The PDK used here is ASAP7 with modified .lib files: the timing, capacitance and power values were changed, while the .lef, .gds and wire RC files are unchanged. All results below are for the modified .lib, and differ from what the original PDK gives.

**src/rtl/writeback_stage.sv**
```systemverilog
`default_nettype none
// ============================================================================
// Module   : writeback_stage
// Brief    : Pipeline writeback register with load-miss wait FSM, retire
//            counter, sticky halt and sticky memory-timeout error.
// Revision : 1.0 - initial release
// ============================================================================
module writeback_stage #(
    parameter int TIMEOUT = 15
) (
    input  logic        clk,
    input  logic        rst,
    input  logic        validIn,
    input  logic [15:0] aluResultIn,
    input  logic [15:0] memDataIn,
    input  logic        memReady,
    input  logic        memToRegIn,
    input  logic        regWriteIn,
    input  logic [2:0]  writeregIn,
    input  logic        haltIn,
    output logic [15:0] writeBackData,
    output logic [2:0]  writereg,
    output logic        regWrite,
    output logic        halt,
    output logic        stall,
    output logic [15:0] retired,
    output logic        err
);

    localparam logic [0:0] S_IDLE = 1'b0;
    localparam logic [0:0] S_WAIT = 1'b1;
    localparam logic [3:0] c_TIMEOUT = 4'(TIMEOUT);

    logic [0:0]  state_q, state_d;
    logic [3:0]  wcnt_q, wcnt_d;
    logic [15:0] wbd_q, wbd_d;
    logic [2:0]  wr_q, wr_d;
    logic        rw_q, rw_d;
    logic        halt_q, halt_d;
    logic [15:0] ret_q, ret_d;
    logic        err_q, err_d;

    logic w_load;
    logic w_accept;

    assign w_load = validIn & memToRegIn;

    always_ff @(posedge clk) begin
        if (rst) begin
            state_q <= S_IDLE;
            wcnt_q  <= 4'd0;
            wbd_q   <= 16'h0000;
            wr_q    <= 3'd0;
            rw_q    <= 1'b0;
            halt_q  <= 1'b0;
            ret_q   <= 16'h0000;
            err_q   <= 1'b0;
        end else begin
            state_q <= state_d;
            wcnt_q  <= wcnt_d;
            wbd_q   <= wbd_d;
            wr_q    <= wr_d;
            rw_q    <= rw_d;
            halt_q  <= halt_d;
            ret_q   <= ret_d;
            err_q   <= err_d;
        end
    end

    always_comb begin
        state_d = state_q;
        case (state_q)
            S_IDLE:  if (w_load & ~memReady) state_d = S_WAIT;
            S_WAIT:  if (memReady)           state_d = S_IDLE;
            default: state_d = S_IDLE;
        endcase
    end

    always_comb begin
        stall    = ~memReady & (((state_q == S_IDLE) & w_load) | (state_q == S_WAIT));
        w_accept = (state_q == S_WAIT) ? memReady : ~(w_load & ~memReady);
    end

    always_comb begin
        wcnt_d = wcnt_q;
        wbd_d  = wbd_q;
        wr_d   = wr_q;
        rw_d   = rw_q;
        halt_d = halt_q;
        ret_d  = ret_q;
        err_d  = err_q;
        if (w_accept) begin
            rw_d   = validIn & regWriteIn & ~halt_q;
            wr_d   = writeregIn;
            wbd_d  = memToRegIn ? memDataIn : aluResultIn;
            wcnt_d = 4'd0;
            if (validIn & ~halt_q) ret_d = ret_q + 16'd1;
            if (validIn & haltIn)  halt_d = 1'b1;
        end else begin
            rw_d = 1'b0;
            if (state_q == S_IDLE) begin
                wcnt_d = 4'd1;
            end else begin
                // Counter saturates so a long miss never wraps back below the limit.
                if (wcnt_q != 4'hF)      wcnt_d = wcnt_q + 4'd1;
                if (wcnt_q >= c_TIMEOUT) err_d  = 1'b1;
            end
        end
    end

    assign writeBackData = wbd_q;
    assign writereg      = wr_q;
    assign regWrite      = rw_q;
    assign halt          = halt_q;
    assign retired       = ret_q;
    assign err           = err_q;

endmodule
`default_nettype wire

```
**config.mk**
```make
export PLATFORM = asap7
export DESIGN_NAME = writeback_stage
export DESIGN_NICKNAME = d
export VERILOG_FILES = /design/src/rtl/writeback_stage.sv
export SDC_FILE = /design/constraint.sdc
export NUM_CORES = 1
export LEC_CHECK = 0
export ABC_AREA = 1
export BC_NLDM_LIB_FILES = /design/modified/asap7sc7p5t_AO_RVT_FF_nldm_211120.lib /design/modified/asap7sc7p5t_INVBUF_RVT_FF_nldm_220122.lib /design/modified/asap7sc7p5t_OA_RVT_FF_nldm_211120.lib /design/modified/asap7sc7p5t_SIMPLE_RVT_FF_nldm_211120.lib /design/modified/asap7sc7p5t_SEQ_RVT_FF_nldm_220123.lib
export BUFFER_PORTS_ARGS = -buffer_cell BUFx2_ASAP7_75t_R
export CAP_MARGIN = 30
export CORE_MARGIN = 1.2
export CORE_UTILIZATION = 53
export CORNER = BC
export CTS_CLUSTER_SIZE = 10
export DETAILED_ROUTE_END_ITERATION = 6
export MAX_ROUTING_LAYER = M5
export PLACE_DENSITY = 0.82
export SLEW_MARGIN = 20
export SYNTH_ARGS = -nofsm -noshare
export SYNTH_HDL_FRONTEND = slang
export SYNTH_SLANG_ARGS = --single-unit
```
**constraint.sdc**
```tcl
# times in ps, capacitances in fF
create_clock -name clk -period 300 [get_ports clk]
set_input_delay 0 -clock clk [delete_from_list [all_inputs] [get_ports clk]]
set_output_delay 0 -clock clk [all_outputs]
set_load 3 [all_outputs]
```
**asap7_excerpts/config.mk**
```make
# From asap7/config.mk (excerpt)
# The design's config.mk overrides what is set with ?=.
export DONT_USE_CELLS          = *x1p*_ASAP7* *xp*_ASAP7*
export DONT_USE_CELLS          += SDF* ICG*
export IO_PLACER_H             ?= M4
export IO_PLACER_V             ?= M5
export MIN_ROUTING_LAYER       ?= M2
export MIN_CLK_ROUTING_LAYER   ?= M4
export MAX_ROUTING_LAYER       ?= M7
```
**asap7_excerpts/tech.lef**
```lef
# From asap7/lef/asap7_tech_1x_201209.lef (excerpt)
LAYER M2
  TYPE ROUTING ;
  DIRECTION HORIZONTAL ;
  WIDTH 0.018 ;
  PITCH 0.045 0.036 ;
END M2
LAYER M3
  TYPE ROUTING ;
  DIRECTION VERTICAL ;
  PITCH 0.036 ;
  WIDTH 0.018 ;
END M3
LAYER M4
  TYPE ROUTING ;
  DIRECTION HORIZONTAL ;
  PITCH 0.048 ;
  WIDTH 0.024 ;
END M4
LAYER M5
  TYPE ROUTING ;
  DIRECTION VERTICAL ;
  PITCH 0.048 ;
  WIDTH 0.024 ;
END M5
LAYER M6
  TYPE ROUTING ;
  DIRECTION HORIZONTAL ;
  PITCH 0.064 ;
  WIDTH 0.032 ;
END M6
LAYER M7
  TYPE ROUTING ;
  DIRECTION VERTICAL ;
  PITCH 0.064 ;
  WIDTH 0.032 ;
  TYPE ROUTING ;
  DIRECTION VERTICAL ;
END M7
# From asap7/lef/asap7sc7p5t_28_R_1x_220121a.lef (excerpt)
SITE asap7sc7p5t
  CLASS CORE ;
  SIZE 0.054 BY 0.270 ;
END asap7sc7p5t
```
**asap7_excerpts/setRC.tcl**
```tcl
# From asap7/setRC.tcl (excerpt)
# kohm/um and fF/um, for estimates until the routed wires are extracted.
set_layer_rc -layer M2 -resistance 4.62311E-02 -capacitance 1.84542E-01
set_layer_rc -layer M3 -resistance 3.63251E-02 -capacitance 1.53955E-01
set_layer_rc -layer M4 -resistance 2.03083E-02 -capacitance 1.89434E-01
set_layer_rc -layer M5 -resistance 1.93005E-02 -capacitance 1.71593E-01
set_layer_rc -layer M6 -resistance 1.18619E-02 -capacitance 1.76146E-01
set_layer_rc -layer M7 -resistance 1.25311E-02 -capacitance 1.47030E-01
set_wire_rc -signal -resistance 3.23151E-02 -capacitance 1.73323E-01
set_wire_rc -clock -resistance 5.13971E-02 -capacitance 1.44549E-01
```
**asap7_excerpts/modified/cells.lib**
```liberty
/* Modified .lib (not the original ASAP7 values) */
/* An excerpt, not the whole library; the values are the modified ones that the flow read. Cells:
   for some kinds of gate, the type with the most total area after synthesis of the first run. It
   also covers part of the worst setup path after synthesis of the first run. Some of that path's
   arcs have their delay table, with only the index points near the path's slews and loads. Further
   tables are examples, with their first few index points only. All files have the units and
   conditions of the first. Other cells, attributes and tables are omitted. */
/* /design/modified/asap7sc7p5t_AO_RVT_FF_nldm_211120.lib (modified) */
library (asap7sc7p5t_AO_RVT_FF_nldm_211120) {
  delay_model : table_lookup;
  capacitive_load_unit (1,ff);
  leakage_power_unit : "1pW";
  time_unit : "1ps";
  voltage_unit : "1V";
  input_threshold_pct_fall : 50;
  input_threshold_pct_rise : 50;
  nom_voltage : 0.77;
  output_threshold_pct_fall : 50;
  output_threshold_pct_rise : 50;
  slew_lower_threshold_pct_fall : 10;
  slew_lower_threshold_pct_rise : 10;
  slew_upper_threshold_pct_fall : 90;
  slew_upper_threshold_pct_rise : 90;
  lu_table_template (delay_template_7x7_x1) {
    variable_1 : input_net_transition;
    variable_2 : total_output_net_capacitance;
  }
  cell (AOI21x1_ASAP7_75t_R) {
    area : 0.11664;
    leakage_power () {
      value : 118.765;
    }
    pin (Y) {
      direction : output;
      function : "(!A1 * !B) + (!A2 * !B)";
      max_capacitance : 23.04;
      timing () {
        related_pin : "A1";
        timing_sense : negative_unate;
        timing_type : combinational;
        cell_rise (delay_template_7x7_x1) {
          index_1 ("5, 10");
          index_2 ("0.36, 0.72");
          values ( \
            "10.5636, 12.3977", \
            "12.2278, 14.2668" \
          );
        }
      }
    }
    pin (A1) {
      direction : input;
      capacitance : 1.38856;
    }
    pin (A2) {
      direction : input;
      capacitance : 1.22054;
    }
    pin (B) {
      direction : input;
      capacitance : 1.39061;
    }
  }
}
/* /design/modified/asap7sc7p5t_INVBUF_RVT_FF_nldm_220122.lib (modified) */
library (asap7sc7p5t_INVBUF_RVT_FF_nldm_211120) {
  lu_table_template (delay_template_7x7_x1) {
    variable_1 : input_net_transition;
    variable_2 : total_output_net_capacitance;
  }
  power_lut_template (power_template_7x7_x1) {
    variable_1 : input_transition_time;
    variable_2 : total_output_net_capacitance;
  }
  cell (BUFx6f_ASAP7_75t_R) {
    area : 0.1458;
    leakage_power () {
      value : 328.772;
    }
    pin (Y) {
      direction : output;
      function : "A";
      max_capacitance : 184.32;
      timing () {
        related_pin : "A";
        timing_sense : positive_unate;
        timing_type : combinational;
        cell_rise (delay_template_7x7_x1) {
          index_1 ("5, 10, 20");
          index_2 ("2.88, 5.76");
          values ( \
            "14.6453, 16.8706", \
            "16.7093, 18.9233", \
            "20.0304, 22.2701" \
          );
        }
      }
    }
    pin (A) {
      direction : input;
      capacitance : 1.37315;
    }
  }
  cell (INVx1_ASAP7_75t_R) {
    area : 0.04374;
    leakage_power () {
      value : 41.4226;
    }
    pin (Y) {
      direction : output;
      function : "!A";
      max_capacitance : 46.08;
      timing () {
        related_pin : "A";
        timing_sense : negative_unate;
        timing_type : combinational;
        cell_rise (delay_template_7x7_x1) {
          index_1 ("5, 10");
          index_2 ("0.72, 1.44");
          values ( \
            "5.61139, 7.74504", \
            "7.20825, 9.56193" \
          );
        }
      }
      internal_power () {
        related_pin : "A";
        rise_power (power_template_7x7_x1) {
          index_1 ("5, 10, 20");
          index_2 ("0.72, 1.44, 2.88");
          values ( \
            "0.0967907, 0.0996855, 0.102061", \
            "0.0931928, 0.094935, 0.0966983", \
            "0.0944496, 0.0951303, 0.0956982" \
          );
        }
      }
    }
    pin (A) {
      direction : input;
      capacitance : 0.827296;
    }
  }
}
/* /design/modified/asap7sc7p5t_OA_RVT_FF_nldm_211120.lib (modified) */
library (asap7sc7p5t_OA_RVT_FF_nldm_211120) {
  lu_table_template (delay_template_7x7_x1) {
    variable_1 : input_net_transition;
    variable_2 : total_output_net_capacitance;
  }
  cell (OAI22x1_ASAP7_75t_R) {
    area : 0.1458;
    leakage_power () {
      value : 261.77;
    }
    pin (Y) {
      direction : output;
      function : "(!A1 * !A2) + (!B1 * !B2)";
      max_capacitance : 46.08;
      timing () {
        related_pin : "A1";
        timing_sense : negative_unate;
        timing_type : combinational;
        cell_rise (delay_template_7x7_x1) {
          index_1 ("5, 10, 20");
          index_2 ("0.72, 1.44");
          values ( \
            "13.9396, 17.6643", \
            "15.9982, 19.712", \
            "19.0113, 23.4013" \
          );
        }
      }
    }
    pin (A1) {
      direction : input;
      capacitance : 1.23357;
    }
    pin (A2) {
      direction : input;
      capacitance : 1.37525;
    }
    pin (B1) {
      direction : input;
      capacitance : 1.13752;
    }
    pin (B2) {
      direction : input;
      capacitance : 1.28674;
    }
  }
}
/* /design/modified/asap7sc7p5t_SIMPLE_RVT_FF_nldm_211120.lib (modified) */
library (asap7sc7p5t_SIMPLE_RVT_FF_nldm_250407) {
  lu_table_template (delay_template_7x7) {
    variable_1 : input_net_transition;
    variable_2 : total_output_net_capacitance;
  }
  power_lut_template (power_template_7x7) {
    variable_1 : input_transition_time;
    variable_2 : total_output_net_capacitance;
  }
  cell (AND2x2_ASAP7_75t_R) {
    area : 0.08748;
    cell_leakage_power : 109.667;
    leakage_power () {
      value : 109.667;
    }
    pin (Y) {
      direction : output;
      function : "(A * B)";
      max_capacitance : 92.16;
      timing () {
        related_pin : "A";
        timing_sense : positive_unate;
        timing_type : combinational;
        cell_fall (delay_template_7x7) {
          index_1 ("20, 40");
          index_2 ("1.44, 2.88, 5.76");
          values ( \
            "38.2443, 42.6011, 50.0198", \
            "48.4075, 52.9565, 60.5368" \
          );
        }
      }
    }
    pin (A) {
      direction : input;
      capacitance : 0.706909;
    }
    pin (B) {
      direction : input;
      capacitance : 0.721264;
    }
  }
  cell (NAND2x1_ASAP7_75t_R) {
    area : 0.08748;
    cell_leakage_power : 186.208;
    leakage_power () {
      value : 186.208;
    }
    pin (Y) {
      direction : output;
      function : "(!A) + (!B)";
      max_capacitance : 46.08;
      timing () {
        related_pin : "A";
        timing_sense : negative_unate;
        timing_type : combinational;
        cell_rise (delay_template_7x7) {
          index_1 ("20, 40");
          index_2 ("1.44, 2.88, 5.76");
          values ( \
            "27.0313, 34.5258, 48.6715", \
            "36.0136, 45.7786, 61.6216" \
          );
        }
      }
    }
    pin (A) {
      direction : input;
      capacitance : 1.10056;
    }
    pin (B) {
      direction : input;
      capacitance : 1.10216;
    }
  }
  cell (NAND2x2_ASAP7_75t_R) {
    area : 0.1458;
    pin (Y) {
      direction : output;
      function : "(!A) + (!B)";
      max_capacitance : 92.16;
      timing () {
        related_pin : "A";
        timing_sense : negative_unate;
        timing_type : combinational;
        cell_rise (delay_template_7x7) {
          index_1 ("10, 20, 40");
          index_2 ("2.88, 5.76, 11.52");
          values ( \
            "20.9364, 28.1886, 42.4006", \
            "26.965, 34.5311, 48.7876", \
            "35.884, 45.7503, 61.6713" \
          );
        }
      }
    }
    pin (A) {
      direction : input;
      capacitance : 2.14107;
    }
    pin (B) {
      direction : input;
      capacitance : 2.2662;
    }
  }
  cell (NOR2x1_ASAP7_75t_R) {
    area : 0.08748;
    cell_leakage_power : 109.636;
    leakage_power () {
      value : 109.636;
    }
    pin (Y) {
      direction : output;
      function : "(!A * !B)";
      max_capacitance : 46.08;
      timing () {
        related_pin : "A";
        timing_sense : negative_unate;
        timing_type : combinational;
        cell_rise (delay_template_7x7) {
          index_1 ("10, 20, 40");
          index_2 ("0.72, 1.44, 2.88");
          values ( \
            "11.0935, 13.7954, 18.942", \
            "13.2697, 16.4911, 22.2099", \
            "16.1944, 20.158, 27" \
          );
        }
      }
      timing () {
        related_pin : "B";
        timing_sense : negative_unate;
        timing_type : combinational;
        cell_fall (delay_template_7x7) {
          index_1 ("20, 40, 80");
          index_2 ("1.44, 2.88");
          values ( \
            "15.6543, 21.3861", \
            "19.8882, 27.4101", \
            "25.538, 35.4263" \
          );
        }
      }
      internal_power () {
        related_pin : "B";
        rise_power (power_template_7x7) {
          index_1 ("5, 10, 20");
          index_2 ("0.72, 1.44, 2.88");
          values ( \
            "0.419599, 0.429296, 0.437095", \
            "0.408818, 0.41686, 0.427458", \
            "0.406913, 0.410993, 0.417752" \
          );
        }
      }
    }
    pin (A) {
      direction : input;
      capacitance : 1.04586;
    }
    pin (B) {
      direction : input;
      capacitance : 1.06002;
    }
  }
  cell (OR4x1_ASAP7_75t_R) {
    area : 0.10206;
    cell_leakage_power : 103.801;
    leakage_power () {
      value : 103.801;
    }
    pin (Y) {
      direction : output;
      function : "(A) + (B) + (C) + (D)";
      max_capacitance : 46.08;
      timing () {
        related_pin : "A";
        timing_sense : positive_unate;
        timing_type : combinational;
        cell_rise (delay_template_7x7) {
          index_1 ("5, 10");
          index_2 ("0.72, 1.44, 2.88");
          values ( \
            "18.9299, 22.8384, 30.1685", \
            "21.6347, 25.5479, 32.8994" \
          );
        }
      }
    }
    pin (A) {
      direction : input;
      capacitance : 0.663499;
    }
    pin (B) {
      direction : input;
      capacitance : 0.619781;
    }
    pin (C) {
      direction : input;
      capacitance : 0.618457;
    }
    pin (D) {
      direction : input;
      capacitance : 0.636747;
    }
  }
  cell (XOR2x2_ASAP7_75t_R) {
    area : 0.16038;
    cell_leakage_power : 406.918;
    leakage_power () {
      value : 406.918;
    }
    pin (Y) {
      direction : output;
      function : "(A * !B) + (!A * B)";
      max_capacitance : 92.16;
      timing () {
        related_pin : "A";
        timing_sense : non_unate;
        timing_type : combinational;
        cell_rise (delay_template_7x7) {
          index_1 ("5, 10");
          index_2 ("1.44, 2.88, 5.76");
          values ( \
            "37.5534, 41.7563, 48.9109", \
            "39.9389, 44.1485, 51.3016" \
          );
        }
      }
    }
    pin (A) {
      direction : input;
      capacitance : 1.18503;
    }
    pin (B) {
      direction : input;
      capacitance : 1.28727;
    }
  }
}
/* /design/modified/asap7sc7p5t_SEQ_RVT_FF_nldm_220123.lib (modified) */
library (asap7sc7p5t_SEQ_RVT_FF_nldm_220123) {
  lu_table_template (delay_template_7x7) {
    variable_1 : input_net_transition;
    variable_2 : total_output_net_capacitance;
  }
  power_lut_template (passive_power_template_7x1) {
    variable_1 : input_transition_time;
  }
  cell (DFFHQNx1_ASAP7_75t_R) {
    area : 0.2916;
    leakage_power () {
      value : 391.815;
    }
    pin (QN) {
      direction : output;
      function : "IQN";
      max_capacitance : 46.08;
      timing () {
        related_pin : "CLK";
        timing_sense : non_unate;
        timing_type : rising_edge;
        cell_rise (delay_template_7x7) {
          index_1 ("5, 10");
          index_2 ("2.88, 5.76, 11.52");
          values ( \
            "48.0622, 58.3639, 76.3968", \
            "49.8016, 60.1265, 78.1742" \
          );
        }
      }
    }
    pin (CLK) {
      direction : input;
      capacitance : 0.595091;
      internal_power () {
        when : "(!D * !QN)";
        fall_power (passive_power_template_7x1) {
          index_1 ("5, 10");
          values ( \
            "0.875926, 0.868855" \
          );
        }
      }
    }
    pin (D) {
      direction : input;
      capacitance : 0.708339;
    }
    ff (IQN,IQNN) {
      clocked_on : "CLK";
      next_state : "!D";
    }
  }
}
```
The following results are with the modified .lib, not the original.
# Use of the excerpt's cells after synthesis of the first run
# synth_cell_usage
cell_type,count,total_area_um2
DFFHQNx1,43,12.539
NOR2x1,34,2.974
INVx1,60,2.624
OAI22x1,16,2.333
AND2x2,26,2.274
AOI21x1,18,2.100
NAND2x1,10,0.875
BUFx6f,4,0.583
NAND2x2,3,0.437
XOR2x2,1,0.160
OR4x1,1,0.102
other types (18),53,6.896
total,269,33.898

# Slew, load and delay along the worst setup path after synthesis of the first run
# OpenSTA, ideal clock, no wires.
# synth_path_start
path_kind,register to register
launch_clock_arrival_ps,0.0
# synth_path_arcs
cell_type,arc,edge_in_out,input_transition_ps,fanout,load_fF,arc_delay_ps,t_out_ps
DFFHQNx1,CLK to QN,rise to rise,0.0,4,4.28,51.3,51.3
NOR2x1,B to Y,rise to fall,38.1,2,1.79,21.3,72.6
NAND2x1,A to Y,fall to rise,25.2,3,2.95,37.8,110.4
NOR2x1,B to Y,rise to fall,47.4,1,2.08,24.5,134.8
NAND2x2,A to Y,fall to rise,28.8,3,4.02,34.3,169.1
NOR2x1,B to Y,rise to fall,48.8,2,1.80,23.2,192.3
AND2x2,A to Y,fall to fall,27.2,1,1.05,40.7,232.9
NOR2x1,A to Y,fall to rise,13.4,1,0.71,11.8,244.7
# synth_path_end
t_arrival_ps,244.7
required_time_ps,285.4
setup_slack_ps,40.6

The following results are with the modified .lib, not the original.
==> flow_summary.json, run 1 <==
{
  "status": "complete, no violations",
  "cp.depth": 7,
  "htreeDepth": 2,
  "io-pin-count": 81,
  "slew_viol_final": 0,
  "drt_iter0_markers": 29,
  "maxCapViolations": 0,
  "setup.worst_path.class": "reg2reg",
  "cts.sinks": 43,
  "worst_pin_slew_ps": 112,
  "worstPathRequired_ps": 341,
  "drive_gt1_share_pct": 48.7,
  "coreArea_sq_um": 62.2,
  "nNetsFinal": 450,
  "antennaDiodeCount": 0,
  "synth_cells": 269,
  "max_freq_mhz": 3500,
  "vias": 2648,
  "syn_area_sq_um": 33.9,
  "fin_skew_ps": 6.04,
  "ant_nets": 0,
  "cp_top_family": "simple AND/OR/NAND/NOR gates",
  "die_h_um": 10.4,
  "hold_viol": 0,
  "place.port_buffers": 80,
  "ys_types": 29,
  "start_util_pct": 54.5,
  "fin_crit_sh_pct": 95.3,
  "slowest_delay_ps": 64,
  "grt_pass1_vias": 2547,
  "cts_setup_buffers": 0,
  "rsz0062_at_grt": "false",
  "reg2regPathDepth": 7,
  "vias_per_cell": 5.67,
  "critPathBufInv": 0,
  "track_usage_pct": 10.8,
  "setup_viol": 0,
  "die-area_sq_um": 108,
  "hold_depth": 3,
  "ys_warn_count": 1,
  "rr_startpoint": "retired[1]",
  "final_common_cell": "BUFx2",
  "ctsResizeCount": 0,
  "dp_hpwl_um": 512,
  "area_growth_pct": 33.8,
  "synth-seq-cells": 43,
  "min_period_ps": 286,
  "grt_pass1_wl_um": 1190,
  "drtPass1Iterations": 2,
  "power_mw": 0.486,
  "crit_fanout": 4,
  "gp_congestion": 0.566,
  "startpoint_type": "flip-flop",
  "finalSetupTns_ps": 0,
  "critPathArrivalTime_ps": 327,
  "wl_um": 713,
  "syn-mean-instance-area_sq_um": 0.126,
  "hold_buffers": 59,
  "rows": 29,
  "power_density_nw_per_um2": 10700,
  "crit_slowest_cell": "DFFHQNx1",
  "clk_pin_slew_worst_paths_ps": 44,
  "cts-root-buf": "BUFx2",
  "wire_per_inst_um": 1.53,
  "clkLatencyLatePin_ps": 56,
  "peakVddDrop_uv": 3110,
  "drc_errors": 0,
  "pre_cts_ws_ps": 28.6,
  "synth-seq-area-share_pct": 37.0,
  "syn_nets": 311,
  "critPathLaunch": "retired[1]",
  "finalWorstSetupSlack_ps": 14.1,
  "crit_chain": "NOR2x1 > NAND2x1 > NOR2x1 > NAND2x2 > NOR2x1 > AND2x2 > NOR2x1",
  "max-clock-path-buffers": 2,
  "dieWidth_um": 10.4,
  "worst_hold_slack_ps": 0.921,
  "min_path_type": "in2reg",
  "cts_tree": "built",
  "grt-ovfl-total": 0,
  "mostFrequentLayoutCells": "146 x BUFx2, 60 x INVx1, 43 x DFFHQNx1",
  "grt_max_degree": 18,
  "path_common_cell": "NOR2x1",
  "max_slew_margin_pct": 65.2,
  "leakagePower_nw": 46.5,
  "cts_buffers": 5,
  "cp-end-kind": "flip-flop",
  "hold_start": "validIn"
}
[worst register-to-register path, delay by kind of cell, from the launching register on]
| kind | cells | stage delay (ps) |
|---|---|---|
| DFF | 1 | 64 |
| and+or+nand+nor | 7 | 206 |
[state kept, by name, summed over array words and instances, names as in the netlist]
register / flops
writeBackData: 16
wcnt_q: 4
state_q: 1
halt: 1
err: 1
writereg: 3
retired: 16
regWrite: 1
[synth_stat cells (all sizes together)]
| cell type | number | area (sq um) |
|---|---|---|
| AO32 | 1 | 0.117 |
| OA21 | 4 | 0.408 |
| OR4 | 1 | 0.102 |
| AND3 | 3 | 0.262 |
| AND2 | 26 | 2.27 |
| NAND2 | 13 | 1.31 |
| OA211 | 1 | 0.117 |
| AO21 | 5 | 0.481 |
| OAI21 | 5 | 0.583 |
| AO22 | 1 | 0.131 |
| OR2 | 1 | 0.0875 |
| BUF | 11 | 1.28 |
| AOI21 | 18 | 2.10 |
| DFFHQN | 43 | 12.5 |
| AOI211 | 3 | 0.525 |
| NOR2 | 38 | 3.56 |
| NOR3 | 15 | 2.67 |
| XOR2 | 1 | 0.160 |
| OAI22 | 16 | 2.33 |
| INV | 63 | 2.86 |
[metrics by stage]
stage               utilization (%)  instances  cell area, sq um
floorplan                         -        269              33.9
detailed placement             65.0        399              40.4
finish                         73.0        467              45.4
CTS                            72.9        466              45.3
global route                   73.0        467              45.4
global placement               65.0        399              40.4
[metal layers]
layer	global-route usage, %	routed length (um)	share of wire [%]	vias to the layer above
M4	2.72	71	10	45
M1	-	-	-	1105
M5	3.05	35	4.9	0
M7	-	0	0	-
M2	19.3	282	40	1355
M3	15.6	323	45	143
M6	-	0	0	0
[kinds of logic after synthesis]
kind of cell / after synthesis / synth area share, %
simple gates: 97 / 30.3
buf+inv: 74 / 12.2
compound gates: 54 / 20.0
flops: 43 / 37.0
xor+xnor: 1 / 0.473
[final cells by class]
cell class	count	area (sq um)
Multi-Input combinational cell	152	17.2
Timing Repair Buffer	143	10.5
Clock inverter	2	0.146
Tap cell	58	1.69
Clock buffer	6	0.437
Inverter	63	2.86
Sequential cell	43	12.5
Fill cell	299	16.8
[report_power, final]
group          internal [mW]  total [mW]  switching (mW)
combinational         0.0455      0.0980          0.0525
clock                 0.0272       0.108          0.0809
sequential             0.272       0.280         0.00819
total                  0.345       0.486           0.142
[path summary, 6_finish.rpt]
path | end | slack [ps]
min reg2reg | writeBackData[6] | 51
max | retired[14] | 14
min | halt | 0.9
max reg2reg | retired[14] | 14
(Power assumes the default switching activity.)
==> run 2: changes to the inputs <==
- GPL_TIMING_DRIVEN: default -> 0
The following results are with the modified .lib, not the original.
==> run 2 against run 1 <==
Total power is 1.6% higher. Sequential cell count unchanged. Sequential power hardly changed. Wire length down 0.28%. Worst hold slack better by 1.2 ps. Sequential share of layout area down 0.79 points.
==> flow_summary.json, run 2 (synthesis results as in run 1) <==
{
  "track_usage_pct": 10.8,
  "gp_congestion": 0.574,
  "grt_pass1_wl_um": 1190,
  "worst_pin_slew_ps": 70.5,
  "power_density_nw_per_um2": 10600,
  "cts_buffers": 5,
  "startpoint_type": "flip-flop",
  "min_period_ps": 289,
  "grt_max_degree": 15,
  "finalSetupTns_ps": 0,
  "rrSetupSlack_ps": 11,
  "cp-end-kind": "flip-flop",
  "final_common_cell": "BUFx2",
  "nNetsFinal": 462,
  "rows": 29,
  "leakagePower_nw": 48.4,
  "min_path_type": "in2reg",
  "grt-ovfl-total": 0,
  "crit_fanout": 4,
  "max-clock-path-buffers": 2,
  "drive_gt1_share_pct": 50.1,
  "io-pin-count": 81,
  "ctsResizeCount": 0,
  "dieWidth_um": 10.4,
  "antennaDiodeCount": 0,
  "coreArea_sq_um": 62.2,
  "die-area_sq_um": 108,
  "dp_hpwl_um": 511,
  "drtPass1Iterations": 4,
  "cts_setup_buffers": 0,
  "fin_skew_ps": 6.35,
  "setup_viol": 0,
  "peakVddDrop_uv": 3330,
  "start_util_pct": 54.5,
  "power_mw": 0.494,
  "status": "complete, no violations",
  "crit_slowest_cell": "DFFHQNx1",
  "critPathArrivalTime_ps": 332,
  "hold_viol": 0,
  "grt_pass1_vias": 2692,
  "slowest_delay_ps": 65,
  "drc_errors": 0,
  "path_common_cell": "NOR2x1",
  "drt_iter0_markers": 15,
  "max_freq_mhz": 3460,
  "max_slew_margin_pct": 78.0,
  "ant_nets": 0,
  "mostFrequentLayoutCells": "155 x BUFx2, 60 x INVx1, 43 x DFFHQNx1",
  "rsz0062_at_grt": "false",
  "die_h_um": 10.4,
  "cts_tree": "built",
  "wl_um": 711,
  "clk_pin_slew_worst_paths_ps": 45,
  "wire_per_inst_um": 1.48,
  "vias": 2675,
  "fin_crit_sh_pct": 96.3,
  "slew_viol_final": 0,
  "vias_per_cell": 5.58,
  "crit_chain": "NOR2x1 > NAND2x1 > NOR2x1 > NAND2x2 > NOR2x1 > AND2x2 > NOR2x1",
  "cts.sinks": 43,
  "worstPathRequired_ps": 343,
  "place.port_buffers": 79,
  "maxCapViolations": 0,
  "setup.worst_path.class": "reg2reg",
  "htreeDepth": 2,
  "area_growth_pct": 37.7,
  "clkLatencyLatePin_ps": 58,
  "cts-root-buf": "BUFx2"
}
[run 2: layout make-up]
type / instances / area, sq um
clock buffers: 5 / 0.365
repair buffers: 144 / 10.5
multi-input cells: 152 / 17.2
inverters: 63 / 2.86
clock inverters: 3 / 0.233
flip-flops and latches: 43 / 12.5
plain buffers: 11 / 1.28
fillers: 315 / 15.5
well taps: 58 / 1.69
[run 2: power breakdown]
group          internal, mW  switching, mW  total (mW)
Combinational        0.0496         0.0537       0.103
Sequential            0.272        0.00832       0.280
Clock                0.0252         0.0851       0.110
Total                 0.347          0.147       0.494
[run 2: final timing paths]
kind	startpoint	to	cells after the start
setup / recovery	retired[1]	retired[14]	7
hold / removal	rst	state_q	5
hold reg to reg	writeBackData[7]	writeBackData[7]	1
setup reg to reg	retired[1]	retired[14]	7
[run 2: what timing repair did]
action,4_1_cts,5_1_grt
hold buffers,65,0
endpoints found under the hold margin,24,0
endpoints found under the setup margin,0,0
[run 2: layer usage]
metal	wire length, um	up-vias	part of all wire [%]	GRT usage, %
M1	-	1130	-	-
M2	300	1364	42	18.5
M3	327	134	46	16.4
M4	45	47	6.3	2.24
M5	37	0	5.2	3.32
M6	0	0	0	-
M7	0	-	0	-
[run 2: worst max-delay path: cells and delay by family (launching register included)]
kind	cells	cell delay, ps
flops	1	65
simple gates	7	207
[run 2: through the flow]
stage | worst slack, ps | utilization [%] | hold slack (ps) | instances | area (sq um)
6_report | 11.2 | 75.1 | 2.08 | 479 | 46.7
5_1_grt | 1.26 | 75.1 | 0.939 | 479 | 46.7
4_1_cts | 12.6 | 75.1 | 0.0874 | 479 | 46.7
3_5_place_dp | 23.7 | 66.5 | 28.0 | 406 | 41.3
3_3_place_gp | 28.1 | 66.5 | 27.5 | 406 | 41.3
2_1_floorplan | 40.6 | - | 9.03 | 269 | 33.9
==> run 3: changes to the inputs <==
- BUFFER_PORTS_ARGS: -buffer_cell BUFx2_ASAP7_75t_R -> -buffer_cell BUFx4_ASAP7_75t_R
- clock period: 300 -> 320 ps (I/O delays scaled with it)
The following results are with the modified .lib, not the original.
==> run 3 against run 2 <==
Largest cell class unchanged. Critical path type unchanged. Global-route usage shrank 0.15 points. Sequential cell count is the same. Clock skew shrank 0.66 ps. Register-to-register slack gained 20 ps. Worst hold slack lost 0.66 ps. Count of clock-buffer cells in the layout grew 1.
==> flow_summary.json, run 3 (synthesis results as in run 1) <==
{
  "rr_startpoint": "retired[1]",
  "r2r-end": "retired[14]",
  "drtPass1Iterations": 3,
  "wire_per_inst_um": 1.53,
  "nNetsFinal": 445,
  "slowest_delay_ps": 63,
  "grt_max_degree": 14,
  "reg2regPathDepth": 7,
  "cp_top_family": "simple AND/OR/NAND/NOR gates",
  "die-area_sq_um": 108,
  "max-clock-path-buffers": 2,
  "place.port_buffers": 79,
  "power_density_nw_per_um2": 9790,
  "coreArea_sq_um": 62.2,
  "track_usage_pct": 10.6,
  "crit_chain": "NOR2x1 > NAND2x1 > NOR2x1 > NAND2x2 > NOR2x1 > AND2x2 > NOR2x1",
  "min_to": "writeBackData[4]",
  "hold_start": "memToRegIn",
  "route.m3.wl_um": 328,
  "n_fill_cell": 289,
  "grt_pass1_wl_um": 1160,
  "antennaDiodeCount": 0,
  "start_util_pct": 54.5,
  "crit_slowest_cell": "DFFHQNx1",
  "htreeDepth": 2,
  "dp_hpwl_um": 522,
  "critPathBufInv": 0,
  "status": "complete, no violations",
  "utilization_pct": 76.8,
  "dieWidth_um": 10.4,
  "grt_pass1_vias": 2547,
  "finalSetupTns_ps": 0,
  "fin_crit_sh_pct": 90.3,
  "worstPathRequired_ps": 362,
  "final_common_cell": "BUFx4",
  "wl_um": 705,
  "rows": 29,
  "die_h_um": 10.4,
  "drive_gt1_share_pct": 48.0,
  "cts_buffers": 5,
  "min_path_type": "in2reg",
  "vias": 2569,
  "gp_congestion": 0.583,
  "cp-end-kind": "flip-flop",
  "rsz0062_at_grt": "false",
  "hold_viol": 0,
  "startpoint_type": "flip-flop",
  "cts_setup_buffers": 0,
  "cts-root-buf": "BUFx2",
  "min_period_ps": 289,
  "mostFrequentLayoutCells": "79 x BUFx4, 60 x INVx1, 59 x BUFx2",
  "path_common_cell": "NOR2x1",
  "clk_pin_slew_worst_paths_ps": 42,
  "grt-ovfl-total": 0,
  "peakVddDrop_uv": 2420,
  "vias_per_cell": 5.56,
  "wl_m4_um": 47,
  "ant_nets": 0,
  "leakagePower_nw": 50.6,
  "setup_viol": 0,
  "cts.sinks": 43,
  "fin_skew_ps": 5.69,
  "crit_fanout": 4,
  "io-pin-count": 81,
  "drc_errors": 0,
  "slew_viol_final": 0,
  "setup.worst_path.class": "reg2reg",
  "hold_depth": 5,
  "maxCapViolations": 0,
  "area_growth_pct": 40.9,
  "critPathArrivalTime_ps": 330,
  "max_slew_margin_pct": 78.4,
  "worst_pin_slew_ps": 69.2,
  "drt_iter0_markers": 22,
  "rrSetupSlack_ps": 31,
  "max_freq_mhz": 3460,
  "clkLatencyLatePin_ps": 56,
  "routedLengthm2_um": 291,
  "cts_tree": "built"
}
==> run 3: per-stage QoR <==
| step | hold WS, ps | instances | worst slack [ps] | instance area [sq um] | power (mW) |
|---|---|---|---|---|---|
| floorplan | 9.03 | 269 | 60.6 | 33.9 | 0.324 |
| global placement | 35.4 | 406 | 47.5 | 43.7 | 0.359 |
| detailed placement | 36.4 | 406 | 45.5 | 43.7 | 0.360 |
| CTS | 1.07 | 462 | 33.9 | 47.8 | 0.469 |
| global route | 0.814 | 462 | 21.9 | 47.8 | 0.479 |
| finish | 1.41 | 462 | 31.1 | 47.8 | 0.468 |
==> run 3: tightest hold or removal path, cell delays in order <==
cell	delay, ps
BUFx6f	16
INVx5	11
AOI21x1	14
BUFx2	19
OAI22x1	11
==> run 3: how the worst max path moves through the flow <==
stage | startpoint | to | slack (ps) | cells after the start
2_1_floorplan | retired[1] | retired[14] | 61 | 7
6_report | retired[1] | retired[14] | 31 | 7
3_3_place_gp | retired[1] | retired[14] | 48 | 7
5_1_grt | retired[1] | retired[14] | 22 | 7
3_5_place_dp | retired[1] | retired[14] | 45 | 7
4_1_cts | retired[1] | retired[14] | 34 | 7
==> run 3: power by group <==
group	total (mW)	internal (mW)	switching [mW]
Clock	0.104	0.0283	0.0752
Sequential	0.262	0.255	0.00766
Combinational	0.102	0.0532	0.0487
Total	0.468	0.336	0.132
==> run 3: area by class of cell <==
cell class                      instances  area [sq um]  share of cell area, %
Multi-Input combinational cell        152          17.2                   36.1
Inverter                               63          2.86                   5.98
Tap cell                               58          1.69                   3.54
Buffer                                 11          1.28                   2.69
Timing Repair Buffer                  127          11.6                   24.2
Clock buffer                            6         0.481                   1.01
Clock inverter                          2         0.131                  0.275
Sequential cell                        43          12.5                   26.3
==> run 3: what timing repair did <==
action | 4_1_cts | 5_1_grt
resized for setup | 0 | 0
hold endpoints to repair | 22 | 0
hold buffers | 48 | 0
==> run 3: layer usage <==
| metal | track usage (%) | vias to the layer above | part of all wire (%) |
|---|---|---|---|
| M1 | - | 1095 | - |
| M2 | 18.0 | 1302 | 41 |
| M3 | 16.0 | 123 | 47 |
| M4 | 2.50 | 49 | 6.7 |
| M5 | 3.43 | 0 | 5.2 |
| M6 | - | 0 | 0 |
| M7 | - | - | 0 |
